==> config.mk <==
export PLATFORM = asap7
export DESIGN_NAME = pc_fetch_unit_flat
export DESIGN_NICKNAME = d
export VERILOG_FILES = /design/src/rtl/pc_fetch_unit_if.sv /design/src/rtl/pc_fetch_unit.sv /design/src/flat_wrapper.sv
export SDC_FILE = /design/constraint.sdc
export NUM_CORES = 1
export LEC_CHECK = 0
export BUFFER_PORTS_ARGS = -buffer_cell BUFx2_ASAP7_75t_R
export CORE_MARGIN = 1.5
export CORE_UTILIZATION = 40
export CORNER = BC
export CTS_BUF_LIST = BUFx8_ASAP7_75t_R
export DETAILED_ROUTE_END_ITERATION = 8
export PLACE_DENSITY = 0.7
export SETUP_SLACK_MARGIN = 10.0
export SYNTH_ARGS = -nofsm -noshare
export SYNTH_HDL_FRONTEND = slang
export SYNTH_SLANG_ARGS = --single-unit
==> constraint.sdc <==
# times in ps, capacitances in fF
create_clock -name clk -period 310 [get_ports clk]
set_input_delay 15.5 -clock clk [delete_from_list [all_inputs] [get_ports clk]]
set_output_delay 15.5 -clock clk [all_outputs]
set_load 10 [all_outputs]
==> src/rtl/pc_fetch_unit_if.sv <==
`default_nettype none
`timescale 1ns/1ps
// ============================================================================
// Module      : pc_fetch_unit_if
// Description : Redirect, instruction-memory request/response and decode-side
//               instruction handshake signals of the fetch unit.
//               master = fetch unit, slave = surrounding memory/decode logic.
// Revision    : 1.0  initial release
// ============================================================================
interface pc_fetch_unit_if;
    logic        redirect;
    logic [31:0] redirect_pc;
    logic        imem_req_valid;
    logic        imem_req_ready;
    logic [31:0] imem_req_addr;
    logic        imem_rsp_valid;
    logic [31:0] imem_rsp_data;
    logic        inst_valid;
    logic        inst_ready;
    logic [31:0] inst_data;
    logic [31:0] inst_pc;
    logic [31:0] inst_pc_add_4;

    modport master (
        input  redirect, redirect_pc, imem_req_ready, imem_rsp_valid,
               imem_rsp_data, inst_ready,
        output imem_req_valid, imem_req_addr, inst_valid, inst_data,
               inst_pc, inst_pc_add_4
    );

    modport slave (
        output redirect, redirect_pc, imem_req_ready, imem_rsp_valid,
               imem_rsp_data, inst_ready,
        input  imem_req_valid, imem_req_addr, inst_valid, inst_data,
               inst_pc, inst_pc_add_4
    );
endinterface
`default_nettype wire

==> src/rtl/pc_fetch_unit.sv <==
`default_nettype none
`timescale 1ns/1ps
// ============================================================================
// Module      : pc_fetch_unit
// Description : Holds the fetch PC, issues one instruction-memory read at a
//               time and queues returned words with their PC in a 2-entry
//               buffer toward decode. Redirects flush the stream.
// Revision    : 1.0  initial release
// ============================================================================
module pc_fetch_unit #(
    parameter logic [31:0] RESET_PC  = 32'h0000_3000,
    parameter int          BUF_DEPTH = 2
) (
    input  wire logic       clk,
    input  wire logic       reset,
    pc_fetch_unit_if.master bus
);

    typedef enum logic [0:0] {
        S_REQ  = 1'b0,
        S_WAIT = 1'b1
    } state_t;

    state_t      r_state;
    logic [31:0] r_fetch_pc;
    logic [31:0] r_req_pc;
    logic        r_outstanding;
    logic        r_stale;

    logic [1:0]  r_count;
    logic [31:0] r_buf_pc   [2];
    logic [31:0] r_buf_data [2];

    logic        w_credit_ok;
    logic        w_req_valid;
    logic        w_req_fire;
    logic        w_pop;
    logic        w_push;
    logic [31:0] w_redirect_pc;

    // Misaligned targets are accepted; the low two bits are simply dropped.
    assign w_redirect_pc = bus.redirect_pc & 32'hFFFF_FFFC;

    // Credit uses the registered occupancy only, so a pop this cycle does not
    // free a slot for a request in the same cycle.
    assign w_credit_ok = (int'(r_count) + int'(r_outstanding)) < BUF_DEPTH;
    assign w_req_valid = reset && !bus.redirect && (r_state == S_REQ) && w_credit_ok;
    assign w_req_fire  = w_req_valid && bus.imem_req_ready;

    assign w_pop  = (r_count != 2'd0) && bus.inst_ready;
    assign w_push = (r_state == S_WAIT) && bus.imem_rsp_valid && !r_stale && !bus.redirect;

    assign bus.imem_req_valid = w_req_valid;
    assign bus.imem_req_addr  = r_fetch_pc;
    assign bus.inst_valid     = (r_count != 2'd0);
    assign bus.inst_data      = r_buf_data[0];
    assign bus.inst_pc        = r_buf_pc[0];
    assign bus.inst_pc_add_4  = r_buf_pc[0] + 32'd4;

    // Fetch sequencing: PC advance, request/response tracking, stale marking.
    always_ff @(posedge clk) begin
        if (!reset) begin
            r_state       <= S_REQ;
            r_fetch_pc    <= RESET_PC;
            r_req_pc      <= 32'd0;
            r_outstanding <= 1'b0;
            r_stale       <= 1'b0;
        end else if (bus.redirect) begin
            r_fetch_pc <= w_redirect_pc;
            if (r_state == S_WAIT) begin
                if (bus.imem_rsp_valid) begin
                    // The in-flight word lands now and is thrown away.
                    r_state       <= S_REQ;
                    r_outstanding <= 1'b0;
                    r_stale       <= 1'b0;
                end else begin
                    // Still waiting: the eventual word belongs to the old stream.
                    r_stale <= 1'b1;
                end
            end
        end else begin
            case (r_state)
                S_REQ: begin
                    if (w_req_fire) begin
                        r_req_pc      <= r_fetch_pc;
                        r_fetch_pc    <= r_fetch_pc + 32'd4;
                        r_outstanding <= 1'b1;
                        r_state       <= S_WAIT;
                    end
                end
                S_WAIT: begin
                    if (bus.imem_rsp_valid) begin
                        r_stale       <= 1'b0;
                        r_outstanding <= 1'b0;
                        r_state       <= S_REQ;
                    end
                end
                default: r_state <= S_REQ;
            endcase
        end
    end

    // Two-entry instruction buffer; entry 0 is always the head.
    always_ff @(posedge clk) begin
        if (!reset) begin
            r_count <= 2'd0;
            for (int i = 0; i < 2; i++) begin
                r_buf_pc[i]   <= 32'd0;
                r_buf_data[i] <= 32'd0;
            end
        end else if (bus.redirect) begin
            r_count <= 2'd0;
        end else begin
            case ({w_push, w_pop})
                2'b10: begin
                    r_buf_pc[r_count[0]]   <= r_req_pc;
                    r_buf_data[r_count[0]] <= bus.imem_rsp_data;
                    r_count                <= r_count + 2'd1;
                end
                2'b01: begin
                    r_buf_pc[0]   <= r_buf_pc[1];
                    r_buf_data[0] <= r_buf_data[1];
                    r_count       <= r_count - 2'd1;
                end
                2'b11: begin
                    if (r_count == 2'd1) begin
                        r_buf_pc[0]   <= r_req_pc;
                        r_buf_data[0] <= bus.imem_rsp_data;
                    end else begin
                        r_buf_pc[0]   <= r_buf_pc[1];
                        r_buf_data[0] <= r_buf_data[1];
                        r_buf_pc[1]   <= r_req_pc;
                        r_buf_data[1] <= bus.imem_rsp_data;
                    end
                end
                default: ;
            endcase
        end
    end

endmodule
`default_nettype wire

==> src/flat_wrapper.sv <==
// flat-port wrapper written by rule: the top's interface ports become plain ports
module pc_fetch_unit_flat 
#(
    parameter logic [31:0] RESET_PC  = 32'h0000_3000,
    parameter int          BUF_DEPTH = 2
)
  (clk, reset, bus_redirect, bus_redirect_pc, bus_imem_req_ready, bus_imem_rsp_valid, bus_imem_rsp_data, bus_inst_ready, bus_imem_req_valid, bus_imem_req_addr, bus_inst_valid, bus_inst_data, bus_inst_pc, bus_inst_pc_add_4);
  pc_fetch_unit_if bus_i ();
  input  wire logic clk;
  input  wire logic reset;
  input wire logic [$bits(bus_i.redirect)-1:0] bus_redirect;
  input wire logic [$bits(bus_i.redirect_pc)-1:0] bus_redirect_pc;
  input wire logic [$bits(bus_i.imem_req_ready)-1:0] bus_imem_req_ready;
  input wire logic [$bits(bus_i.imem_rsp_valid)-1:0] bus_imem_rsp_valid;
  input wire logic [$bits(bus_i.imem_rsp_data)-1:0] bus_imem_rsp_data;
  input wire logic [$bits(bus_i.inst_ready)-1:0] bus_inst_ready;
  output wire logic [$bits(bus_i.imem_req_valid)-1:0] bus_imem_req_valid;
  output wire logic [$bits(bus_i.imem_req_addr)-1:0] bus_imem_req_addr;
  output wire logic [$bits(bus_i.inst_valid)-1:0] bus_inst_valid;
  output wire logic [$bits(bus_i.inst_data)-1:0] bus_inst_data;
  output wire logic [$bits(bus_i.inst_pc)-1:0] bus_inst_pc;
  output wire logic [$bits(bus_i.inst_pc_add_4)-1:0] bus_inst_pc_add_4;
  assign bus_i.redirect = bus_redirect;
  assign bus_i.redirect_pc = bus_redirect_pc;
  assign bus_i.imem_req_ready = bus_imem_req_ready;
  assign bus_i.imem_rsp_valid = bus_imem_rsp_valid;
  assign bus_i.imem_rsp_data = bus_imem_rsp_data;
  assign bus_i.inst_ready = bus_inst_ready;
  assign bus_imem_req_valid = bus_i.imem_req_valid;
  assign bus_imem_req_addr = bus_i.imem_req_addr;
  assign bus_inst_valid = bus_i.inst_valid;
  assign bus_inst_data = bus_i.inst_data;
  assign bus_inst_pc = bus_i.inst_pc;
  assign bus_inst_pc_add_4 = bus_i.inst_pc_add_4;
  pc_fetch_unit #(.RESET_PC(RESET_PC), .BUF_DEPTH(BUF_DEPTH)) u_core (.clk(clk), .reset(reset), .bus(bus_i));
endmodule
=== Yosys cells after proc, flatten, opt, wreduce, memory -nomap -nowiden ===
Memory sizes are Yosys's and may differ from the RTL's.
Cells that the tools add are included.
Widths: inputs -> output; s select.

* Flip-flop bits (word level): 69
* Memory bits (writable): 128
* Bits of input ports: 70
* Word-level logic and storage cells: 106
* Memories: 2

{| class="wikitable"
|+ Memories
! memory !! words !! width !! rd ports !! clocked after memory_dff !! wr ports !! RTL line !! source
|-
| u_core.r_buf_data || 2 || 32 || 2 || 0 || 2 || pc_fetch_unit.sv:32 || <nowiki>logic [31:0] r_buf_data [2];</nowiki>
|-
| u_core.r_buf_pc || 2 || 32 || 2 || 0 || 2 || pc_fetch_unit.sv:31 || <nowiki>logic [31:0] r_buf_pc [2];</nowiki>
|}

* Add/subtract/negate cells: 5
* Order comparisons: 1
* Eq/ne operators: 7
* Muxes and demuxes: 51
* Bitwise operators: 11
* Reductions and logical operators: 22

{| class="wikitable"
|+ Operator list
! kind !! number
|-
| $mux 32 || 13
|-
| $add 32x3->32 const B || 2
|-
| $reduce_or 32->1 || 2
|-
| $mux 1 || 35
|-
| $lt 32x3->1 const B || 1
|-
| $logic_and 1x1->1 || 8
|-
| $or 1x1->1 || 8
|-
| $reduce_and 2->1 || 4
|-
| $reduce_bool 2->1 || 4
|-
| $eq 2x1->1 const B || 2
|-
| $eq 2x2->1 const B || 2
|-
| $pmux 1 s2 || 2
|-
| $pmux 2 s2 || 1
|-
| $add 2x1->3 || 1
|-
| $ne 3x2->1 const B || 1
|-
| $not 1->1 || 3
|-
| $reduce_and 3->1 || 1
|-
| $add 2x1->2 const B || 1
|-
| $logic_not 1->1 || 2
|-
| $ne 2x1->1 const B || 1
|-
| $ne 2x2->1 const B || 1
|-
| $reduce_or 2->1 || 1
|-
| $sub 2x1->2 const B || 1
|}

=== Logic depth before layout (Yosys ltp) ===
Gate-level depths: netlist (run 1).

* Word-level depth: 12
* Mapped depth: 8

=== Worst setup path after synthesis (run 1) ===
OpenSTA, ideal clock, no wires.

* Path kind: flip-flop to output port
* From: memory u_core.r_buf_pc[0][2]
* To: output bus_inst_pc_add_4[22]
* Arrival: 294.6 ps
* Data required time: 294.5 ps
* Slack: -0.1 ps
* Cell stages (with the launch flop): 8
* Path buffers: 2
* Cell sequence: DFFHQNx1 -> OR5x2 -> OR5x1 -> BUFx6f -> OR4x2 -> BUFx6f -> OR4x1 -> XNOR2x1

{| class="wikitable"
|+ RTL lines
! item !! RTL line !! source
|-
| from (decl) || pc_fetch_unit.sv:31 ||
|-
| to (decl) || flat_wrapper.sv:22 || <nowiki>output wire logic [$bits(bus_i.inst_pc_add_4)-1:0] bus_inst_pc_add_4;</nowiki>
|}

==> results of run 1 <==
-- worst reg2reg max path, stage delays in order (launching register included) --
cell and delay, ps:
DFFHQNx1 64, OR2x2 26, AND5x2 31, BUFx6f 23, AND4x1 67, AO21x1 12, OA21x2 15
-- cell families after synthesis --
family | synth area share, %
AND/OR/NAND/NOR | 22.4
buffers and inverters | 11.5
flip-flops | 40.8
XOR/XNOR | 3.47
other | 0.0324
AO/OA/AOI/OAI | 21.9
-- synthesized netlist by cell type (9+ instances only) --
cell type,count
OA211x2,29
NAND2x1,29
OR3x1,24
OA21x2,40
OR4x1,22
NOR2x1,11
INVx1,201
AO32x1,17
AO221x1,67
OAI21x1,14
AO21x1,85
AND2x2,86
DFFHQNx1,189
XNOR2x2,25
AND3x1,132
OR2x2,9
BUFx2,88
-- path summary, 6_finish.rpt --
kind | startpoint | to | slack, ps | cells after the start
max | u_core.r_buf_pc[0][6] | bus_inst_pc_add_4[21] | 0.1 | 6
min | bus_redirect_pc[10] | u_core.bus.imem_req_addr[10] | 1 | 4
max reg2reg | u_core.r_count[0] | u_core.bus.imem_req_addr[21] | 63 | 6
min reg2reg | u_core.r_req_pc[31] | u_core.r_buf_pc[1][31] | 41 | 1
-- power by group through the flow --
stage	Clock, mW	Sequential, mW	Combinational, mW
2_1_floorplan	0	0.995	0.167
5_1_grt	0.756	0.965	0.255
4_1_cts	0.726	0.966	0.245
3_3_place_gp	0	0.998	0.212
3_5_place_dp	0	0.999	0.213
6_report	0.723	0.965	0.246
-- through the flow --
stage / power [mW] / setup slack (ps) / util [%] / instances
4_1_cts: 1.94 / -11.2 / 50.0 / 1532
6_report: 1.93 / 0.115 / 50.1 / 1537
3_5_place_dp: 1.21 / 24.3 / 44.8 / 1369
2_1_floorplan: 1.16 / 12.0 / - / 1112
3_3_place_gp: 1.21 / 25.2 / 44.8 / 1369
5_1_grt: 1.98 / -7.25 / 50.1 / 1537
-- routing by layer --
layer / global-route usage [%] / vias up
M7: 0 / -
M6: 0 / 0
M5: 2.45 / 0
M4: 2.60 / 161
M3: 17.4 / 743
M2: 20.2 / 5802
M1: - / 4309
-- cell type report --
| type | instances | area share, % |
|---|---|---|
| clock buffer | 17 | 1.79 |
| clock inverter | 15 | 2.08 |
| inverter | 201 | 5.28 |
| multi-input combinational | 627 | 38.9 |
| sequential | 189 | 33.1 |
| tap | 134 | 2.35 |
| tie | 6 | 0.158 |
| timing repair buffer | 348 | 16.3 |
-- state kept, by name, indices dropped and copies added, names as in the netlist --
register	count
u_core.r_buf_data	64
u_core.r_outstanding	1
u_core.r_stale	1
u_core.r_count	2
u_core.r_req_pc	30
u_core.bus.imem_req_addr	30
u_core.r_buf_pc	60
u_core.r_state	1
-- what timing repair did --
| item | CTS | global route |
|---|---|---|
| cloned | 1 | 0 |
| gates resized for setup | 44 | 0 |
| pin swaps | 9 | 8 |
| setup buffers | 11 | 4 |
| hold buffers | 120 | 2 |
| setup endpoints to repair | 14 | 15 |
| hold endpoints to repair | 96 | 2 |
==> impl_metrics.py, run 1 <==
metrics = {
    "global_route": {
        "grt_max_degree": 122,
        "grt_overflow": 0,
        "first_global_vias": 9957,
        "track_usage_pct": 8.77,
        "grt_pass1_wl_um": 5160,
    },
    "worst_setup_path": {
        "path_buf_inv": 1,
        "crit_family": "simple AND/OR/NAND/NOR gates",
        "critical_path_required_ps": 295,
        "cp-start-kind": "register",
        "worstSetupPathType": "reg -> out",
        "path_cells": "OR5x2 > OR5x1 > OR4x2 > OR3x4 > XNOR2x2 > BUFx6f",
        "cpMaxStageDelayCell": "OR4x2",
        "crit_arrival_ps": 294,
        "critical_path.max_stage_delay_ps": 44,
        "critPathCaptureType": "primary output",
        "cp_max_fo": 6,
    },
    "drt": {
        "wl_m3_um": 1620,
        "ant_nets": 0,
        "drt_wl_total_um": 3400,
        "viasPerCell": 7.17,
        "vias": 11000,
        "wl_per_cell_um": 2.21,
        "drc": 0,
        "wl_m4_um": 357,
        "top_layer": "M5",
        "wl_m2_um": 1290,
        "firstDrtPassIters": 4,
        "drt_iter0_drc": 503,
    },
    "finish": {
        "design_area_um2": 167,
        "ff_latch_area_um2": 55.1,
        "areaGrowthSynthToFinish_pct": 23.2,
        "nNetsFinal": 1460,
        "multi_input_area_um2": 64.8,
        "layout-drive-gt1-share_pct": 41.3,
        "layout_commonest_cell": "BUFx2",
        "final_cell_mix": "BUFx2, INVx1, DFFHQNx1, AND3x1, AND2x2",
        "n_antenna_cell": 0,
        "n_fill_cell": 1732,
    },
    "sta": {
        "worstMarginPinSlew_ps": 226,
        "fmax_mhz": 3230,
        "worst_hold_slack_ps": 1.13,
        "rsz0062_at_grt": "yes",
        "fin_crit_ps": 310,
        "relSlewSlack_pct": 29.3,
        "hold_violations": 0,
        "finClkSkew_ps": 5.35,
        "slew_violations": 0,
        "post-route-period-util_pct": 100,
        "setup_tns_ps": 0,
        "setup_viol": 0,
    },
    "floorplan": {
        "die_w_um": 21.4,
        "chipHeight_um": 21.4,
        "num_rows": 67,
        "io_pins": 200,
        "core_area_um2": 332,
        "start_util_pct": 40.7,
        "die_area_um2": 457,
    },
    "clocking": {
        "cts_buffers": 17,
        "cts.sinks": 189,
        "clock_latency_ps": 52,
        "clock_tree.root_cell": "BUFx8",
        "cts_tree": "built",
        "cts.reportedPaths.clkPinSlew_ps": 18,
        "clockBufferDepth": 2,
        "cts_max_level": 4,
    },
    "power": {
        "clockPowerShare_pct": 37.4,
        "internal-power_mw": 1.35,
        "peakVddDrop_v": 0.00396,
        "leakage_nw": 113,
        "switchingPower_uw": 586,
        "cellPowerDensity_nw_per_um2": 11600,
        "p_seq_share_pct": 49.9,
        "combPwrFrac_pct": 12.7,
        "swShare_pct": 30.3,
    },
    "yosys": {
        "avgSynthCellArea_um2": 0.122,
        "synth-seq-cells": 189,
        "synth_top_area_cell": "DFFHQNx1",
        "yosysWarnings": 1,
        "netlist_area_um2": 135,
        "synth.top_cell.area_share_pct": 40.8,
        "synth_area_leaders": "DFFHQNx1, AND3x1, AO221x1, INVx1, AND2x2",
        "synthCells": 1107,
        "ys.flop_type": "DFFHQNx1",
        "ys_async_sr_fraction_pct": 0,
        "synth_cell_types": 34,
        "synth_seq_area_share_pct": 40.8,
    },
    "place": {
        "place_area_um2": 149,
        "finalWeightedCongestion": 0.525,
        "dp_hpwl_um": 2280,
        "portBuffers": 191,
    },
    "hold_path": {
        "hold_path.class": "in -> reg",
    },
    "flow_run": {
        "cap_violations": 0,
    },
    "status": {
        "status": "finished, final reports clean",
    },
}
(Power assumes the default switching activity.)
==> inputs of run 2 (changes only) <==
==> constraint.sdc (replaced) <==
# times in ps, capacitances in fF
create_clock -name clk -period 310 [get_ports clk]
set_input_delay 0 -clock clk [delete_from_list [all_inputs] [get_ports clk]]
set_output_delay 0 -clock clk [all_outputs]
set_load 10 [all_outputs]
==> run 2 against run 1 <==
- clock skew is 0.21 ps higher
- core utilization grew 2.1 points
- critical endpoint is now bus_inst_pc_add_4[31]
- via count up 3.7%
- largest cell class unchanged
- wire length up 1.1%
- register-to-register slack got worse by 3 ps
- hold slack improved by 0.13 ps
- flip-flop and latch count unchanged
==> impl_metrics.py, run 2 (synthesis results as in run 1) <==
metrics = {
    "status": {
        "status": "finished, final reports clean",
    },
    "power": {
        "leakage_nw": 117,
        "cellPowerDensity_nw_per_um2": 11000,
        "p_seq_share_pct": 50.4,
        "swShare_pct": 29.2,
        "combPwrFrac_pct": 14.3,
        "peakVddDrop_v": 0.00367,
        "internal-power_mw": 1.36,
        "clockPowerShare_pct": 35.3,
        "switchingPower_uw": 559,
    },
    "worst_setup_path": {
        "cpMaxStageDelayCell": "OR4x2",
        "path_cells": "OR5x2 > OR5x1 > OR4x2 > BUFx6f > OR4x1 > XNOR2x1 > BUFx6f",
        "critical_path_required_ps": 310,
        "crit_arrival_ps": 294,
        "cp-start-kind": "register",
        "crit_family": "simple AND/OR/NAND/NOR gates",
        "path_buf_inv": 2,
        "critical_path.max_stage_delay_ps": 41,
        "cp_max_fo": 6,
        "critPathCaptureType": "primary output",
        "crit_path_frequent_cell": "BUFx6f",
        "worstSetupPathType": "reg -> out",
    },
    "sta": {
        "slew_violations": 0,
        "fmax_mhz": 3400,
        "post-route-period-util_pct": 94.8,
        "fin_crit_ps": 294,
        "worstMarginPinSlew_ps": 198,
        "hold_violations": 0,
        "rsz0062_at_grt": "yes",
        "setup_tns_ps": 0,
        "finClkSkew_ps": 5.56,
        "setup_viol": 0,
        "relSlewSlack_pct": 38.2,
    },
    "global_route": {
        "track_usage_pct": 8.96,
        "first_global_vias": 10500,
        "grt_pass1_wl_um": 5330,
        "grt_overflow": 0,
        "grt_max_degree": 183,
    },
    "clocking": {
        "clock_tree.root_cell": "BUFx8",
        "clockBufferDepth": 2,
        "clock_latency_ps": 52,
        "cts_buffers": 17,
        "cts.sinks": 189,
        "cts_max_level": 4,
        "cts_tree": "built",
        "cts.reportedPaths.clkPinSlew_ps": 20,
    },
    "drt": {
        "ant_nets": 0,
        "drc": 0,
        "firstDrtPassIters": 4,
        "drt_wl_total_um": 3440,
        "drt_iter0_drc": 421,
        "vias": 11400,
        "viasPerCell": 6.92,
        "wl_per_cell_um": 2.08,
    },
    "floorplan": {
        "start_util_pct": 40.7,
        "core_area_um2": 332,
        "die_w_um": 21.4,
        "num_rows": 67,
        "chipHeight_um": 21.4,
        "io_pins": 200,
        "die_area_um2": 457,
    },
    "hold_path": {
        "hold_path.class": "in -> reg",
    },
    "place": {
        "dp_hpwl_um": 2220,
        "portBuffers": 191,
        "finalWeightedCongestion": 0.543,
    },
    "finish": {
        "n_fill_cell": 1704,
        "final_cell_mix": "BUFx2, INVx1, DFFHQNx1, AND3x1, AND2x2",
        "layout-drive-gt1-share_pct": 45.6,
        "final_util_pct": 52.3,
        "top_regs": "u_core.r_buf_data: 64 flops, u_core.r_buf_pc: 60 flops",
        "nNetsFinal": 1574,
        "multi_input_area_um2": 64.7,
        "largest_reg_flops": 64,
        "areaGrowthSynthToFinish_pct": 28.4,
        "ff_latch_area_um2": 55.1,
        "layout_commonest_cell": "BUFx2",
        "top_register": "u_core.r_buf_data",
        "n_antenna_cell": 0,
    },
    "flow_run": {
        "cap_violations": 0,
    },
}
==> run 2: cell types whose count changed in the layout (fill, tap and decap cells not counted), moves of 2 or more <==
| cell | before | now |
|---|---|---|
| INVx8 | 2 | 0 |
| BUFx2 | 298 | 421 |
| BUFx6f | 19 | 11 |
| INVx3 | 0 | 2 |
| INVx6 | 2 | 4 |
| INVx2 | 0 | 2 |
| CKINVDCx8 | 3 | 1 |
==> run 2: power by group through the flow <==
| stage | registers, mW | logic (mW) | clock network, mW |
|---|---|---|---|
| 4_1_cts | 0.967 | 0.272 | 0.684 |
| 3_3_place_gp | 0.998 | 0.212 | 0 |
| 6_report | 0.966 | 0.275 | 0.676 |
| 5_1_grt | 0.966 | 0.286 | 0.709 |
| 3_5_place_dp | 0.999 | 0.213 | 0 |
| 2_1_floorplan | 0.995 | 0.167 | 0 |
==> run 2: worst min-delay path: stages <==
cell	delay [ps]
BUFx2	10
BUFx2	15
BUFx2	15
AO32x1	13
BUFx2	13
==> run 2: area by class of cell <==
type	instances	share of cell area [%]
Tie cell	6	0.151
Multi-Input combinational cell	626	37.3
Clock inverter	15	1.50
Clock buffer	17	1.71
Timing Repair Buffer	463	20.3
Tap cell	134	2.25
Inverter	201	5.07
Sequential cell	189	31.8
==> run 2: path summary, 6_finish.rpt <==
kind                                             from                            to  slack, ps  cells past startpoint
worst max-delay path            u_core.r_buf_pc[0][6]         bus_inst_pc_add_4[31]         16                      7
worst min-delay path               bus_imem_req_ready                u_core.r_state          1                      5
worst max register to register      u_core.r_count[0]  u_core.bus.imem_req_addr[24]         61                      6
worst min register to register    u_core.r_req_pc[31]        u_core.r_buf_pc[1][31]         41                      1
==> run 2: layer usage <==
metal / GRT usage [%] / wire [um]
M4: 2.39 / 312
M2: 20.2 / 1310
M7: 0 / 0
M6: 0 / 0
M5: 2.61 / 142
M3: 18.3 / 1680
==> run 2: metrics by stage <==
step           hold WS, ps  area (um2)  setup slack [ps]  power (mW)  cells
2_1_floorplan         2.30         135              15.4        1.16   1112
3_3_place_gp          16.6         149              38.5        1.21   1368
3_5_place_dp          16.7         149              36.0        1.21   1368
4_1_cts             0.0202         173              8.39        1.92   1647
5_1_grt              0.133         174              6.46        1.96   1651
6_report              1.26         174              16.1        1.92   1651
==> run 2: what timing repair did <==
| item | CTS | global route |
|---|---|---|
| cloned | 1 | 0 |
| endpoints found under the hold margin | 99 | 3 |
| hold buffers | 238 | 3 |
| gates resized for setup | 17 | 6 |
| setup buffers | 8 | 0 |
| pin swaps | 3 | 4 |
| setup endpoints to repair | 12 | 11 |
==> inputs of run 3 (changes only) <==
- CTS_BUF_LIST: BUFx8_ASAP7_75t_R -> BUFx16f_ASAP7_75t_R
==> run 3 against run 2 <==
- combinational power down 3%
- cell area increased by 0.35%
- register-to-register slack barely moved
- clock skew grew 0.97 ps
- first-iteration DRC count fell by 2.4%
- critical path type unchanged
- highest routed layer unchanged
==> impl_metrics.py, run 3 (synthesis results as in run 1) <==
metrics = {
    "status": {
        "status": "finished, final reports clean",
    },
    "finish": {
        "top_regs": "u_core.r_buf_data: 64 flops, u_core.r_buf_pc: 60 flops",
        "largest_reg_flops": 64,
        "layout-drive-gt1-share_pct": 44.8,
        "n_antenna_cell": 0,
        "layout_commonest_cell": "BUFx2",
        "final_util_pct": 52.4,
        "top_register": "u_core.r_buf_data",
        "areaGrowthSynthToFinish_pct": 28.9,
        "nNetsFinal": 1551,
        "final_cell_mix": "BUFx2, INVx1, DFFHQNx1, AND3x1, AND2x2",
        "n_fill_cell": 1678,
    },
    "sta": {
        "slew_violations": 0,
        "fin_crit_ps": 290,
        "post-route-period-util_pct": 93.7,
        "fmax_mhz": 3440,
        "worstMarginPinSlew_ps": 190,
        "setup_tns_ps": 0,
        "hold_violations": 0,
        "rsz0062_at_grt": "no",
        "relSlewSlack_pct": 40.7,
        "finClkSkew_ps": 6.53,
        "setup_viol": 0,
    },
    "drt": {
        "wl_m4_um": 306,
        "drc": 0,
        "ant_nets": 0,
        "wl_m3_um": 1640,
        "drt_iter0_drc": 411,
        "wl_per_cell_um": 2.09,
        "viasPerCell": 6.95,
        "drt_wl_total_um": 3400,
        "vias": 11300,
        "top_layer": "M5",
        "wl_m2_um": 1320,
        "firstDrtPassIters": 4,
    },
    "worst_setup_path": {
        "critical_path_required_ps": 310,
        "r2r_start": "u_core.r_count[0]",
        "crit_arrival_ps": 290,
        "r2r_slack_ps": 62,
        "critical_path.max_stage_delay_ps": 41,
        "crit_start": "u_core.r_buf_pc[0][6]",
        "path_buf_inv": 2,
        "path_cells": "OR5x2 > OR5x1 > OR4x2 > BUFx6f > OR3x1 > XNOR2x2 > BUFx3",
        "cp_max_fo": 6,
        "critPathCaptureType": "primary output",
        "cpMaxStageDelayCell": "OR4x2",
        "crit_family": "simple AND/OR/NAND/NOR gates",
        "cp-start-kind": "register",
        "worstSetupPathType": "reg -> out",
    },
    "global_route": {
        "first_global_vias": 10400,
        "grt_overflow": 0,
        "grt_max_degree": 183,
        "grt_pass1_wl_um": 5270,
        "track_usage_pct": 8.84,
    },
    "clocking": {
        "clock_tree.root_cell": "BUFx16f",
        "cts.reportedPaths.clkPinSlew_ps": 14,
        "cts.sinks": 189,
        "cts_tree": "built",
        "cts_max_level": 4,
        "clockBufferDepth": 2,
        "clock_latency_ps": 49,
        "cts_buffers": 17,
    },
    "flow_run": {
        "cap_violations": 0,
    },
    "floorplan": {
        "num_rows": 67,
        "core_area_um2": 332,
        "die_w_um": 21.4,
        "io_pins": 200,
        "chipHeight_um": 21.4,
        "start_util_pct": 40.7,
        "die_area_um2": 457,
    },
    "place": {
        "dp_hpwl_um": 2220,
        "finalWeightedCongestion": 0.543,
        "portBuffers": 191,
    },
    "power": {
        "peakVddDrop_v": 0.00674,
        "cellPowerDensity_nw_per_um2": 12700,
        "leakage_nw": 118,
        "fin_total_pwr_mw": 2.22,
    },
    "hold_path": {
        "min_from": "bus_redirect_pc[29]",
        "hold_path.class": "in -> reg",
    },
}
[run 3: cell types whose count changed in the layout (fill, tap and decap cells not counted)]
cell     delta
BUFx4f      +1
BUFx6f      -3
BUFx3       -1
BUFx16f    +17
BUFx8      -17
BUFx2      -20
[run 3: timing repair]
item,4_1_cts,5_1_grt
hold buffers,218,0
setup buffers,8,0
resized for setup,13,2
pin swaps,3,3
cloned,1,0
hold endpoints to repair,99,0
endpoints found under the setup margin,12,11
[run 3: layout make-up]
class | instances | area [um2] | area share, %
tie | 6 | 0.262 | 0.151
multi-input combinational | 626 | 64.7 | 37.1
inverter | 201 | 8.79 | 5.05
clock inverter | 15 | 2.60 | 1.49
sequential | 189 | 55.1 | 31.6
tap | 134 | 3.91 | 2.24
timing repair buffer | 440 | 33.4 | 19.2
clock buffer | 17 | 5.45 | 3.13
[run 3: layer usage]
metal  vias to the layer above  track usage (%)
M1                        4486                -
M4                         154             2.44
M3                         719             17.8
M7                           -                0
M6                           0                0
M5                           0             2.42
M2                        5953             20.3
[run 3: per-stage QoR]
stage	area, um2	setup WS, ps	hold WS [ps]	cells
global route	174	10.2	0.967	1628
finish	174	19.5	2.57	1628
global placement	149	38.5	16.6	1368
detailed placement	149	36.0	16.7	1368
CTS	174	9.67	0.0687	1627
floorplan	135	15.4	2.30	1112
[run 3: worst paths after layout]
kind,endpoint,cells past startpoint
max,bus_inst_pc_add_4[30],7
min,u_core.bus.imem_req_addr[29],5
max reg2reg,u_core.bus.imem_req_addr[2],7
min reg2reg,u_core.r_buf_pc[1][31],1
[run 3: worst register-to-register path: stages (launching register included)]
cell and delay (ps):
DFFHQNx1 62, OAI21x1 12, OR5x1 63, BUFx3 33, AND2x2 17, AO21x1 15, OA211x2 25, BUFx2 15
[run 3: where the power goes]
group | switching, mW | internal [mW] | leakage [nW] | total [mW]
combinational | 0.149 | 0.119 | 80.4 | 0.268
clock | 0.438 | 0.540 | 6.82 | 0.978
sequential | 0.0204 | 0.950 | 31.0 | 0.970
total | 0.608 | 1.61 | 118 | 2.22
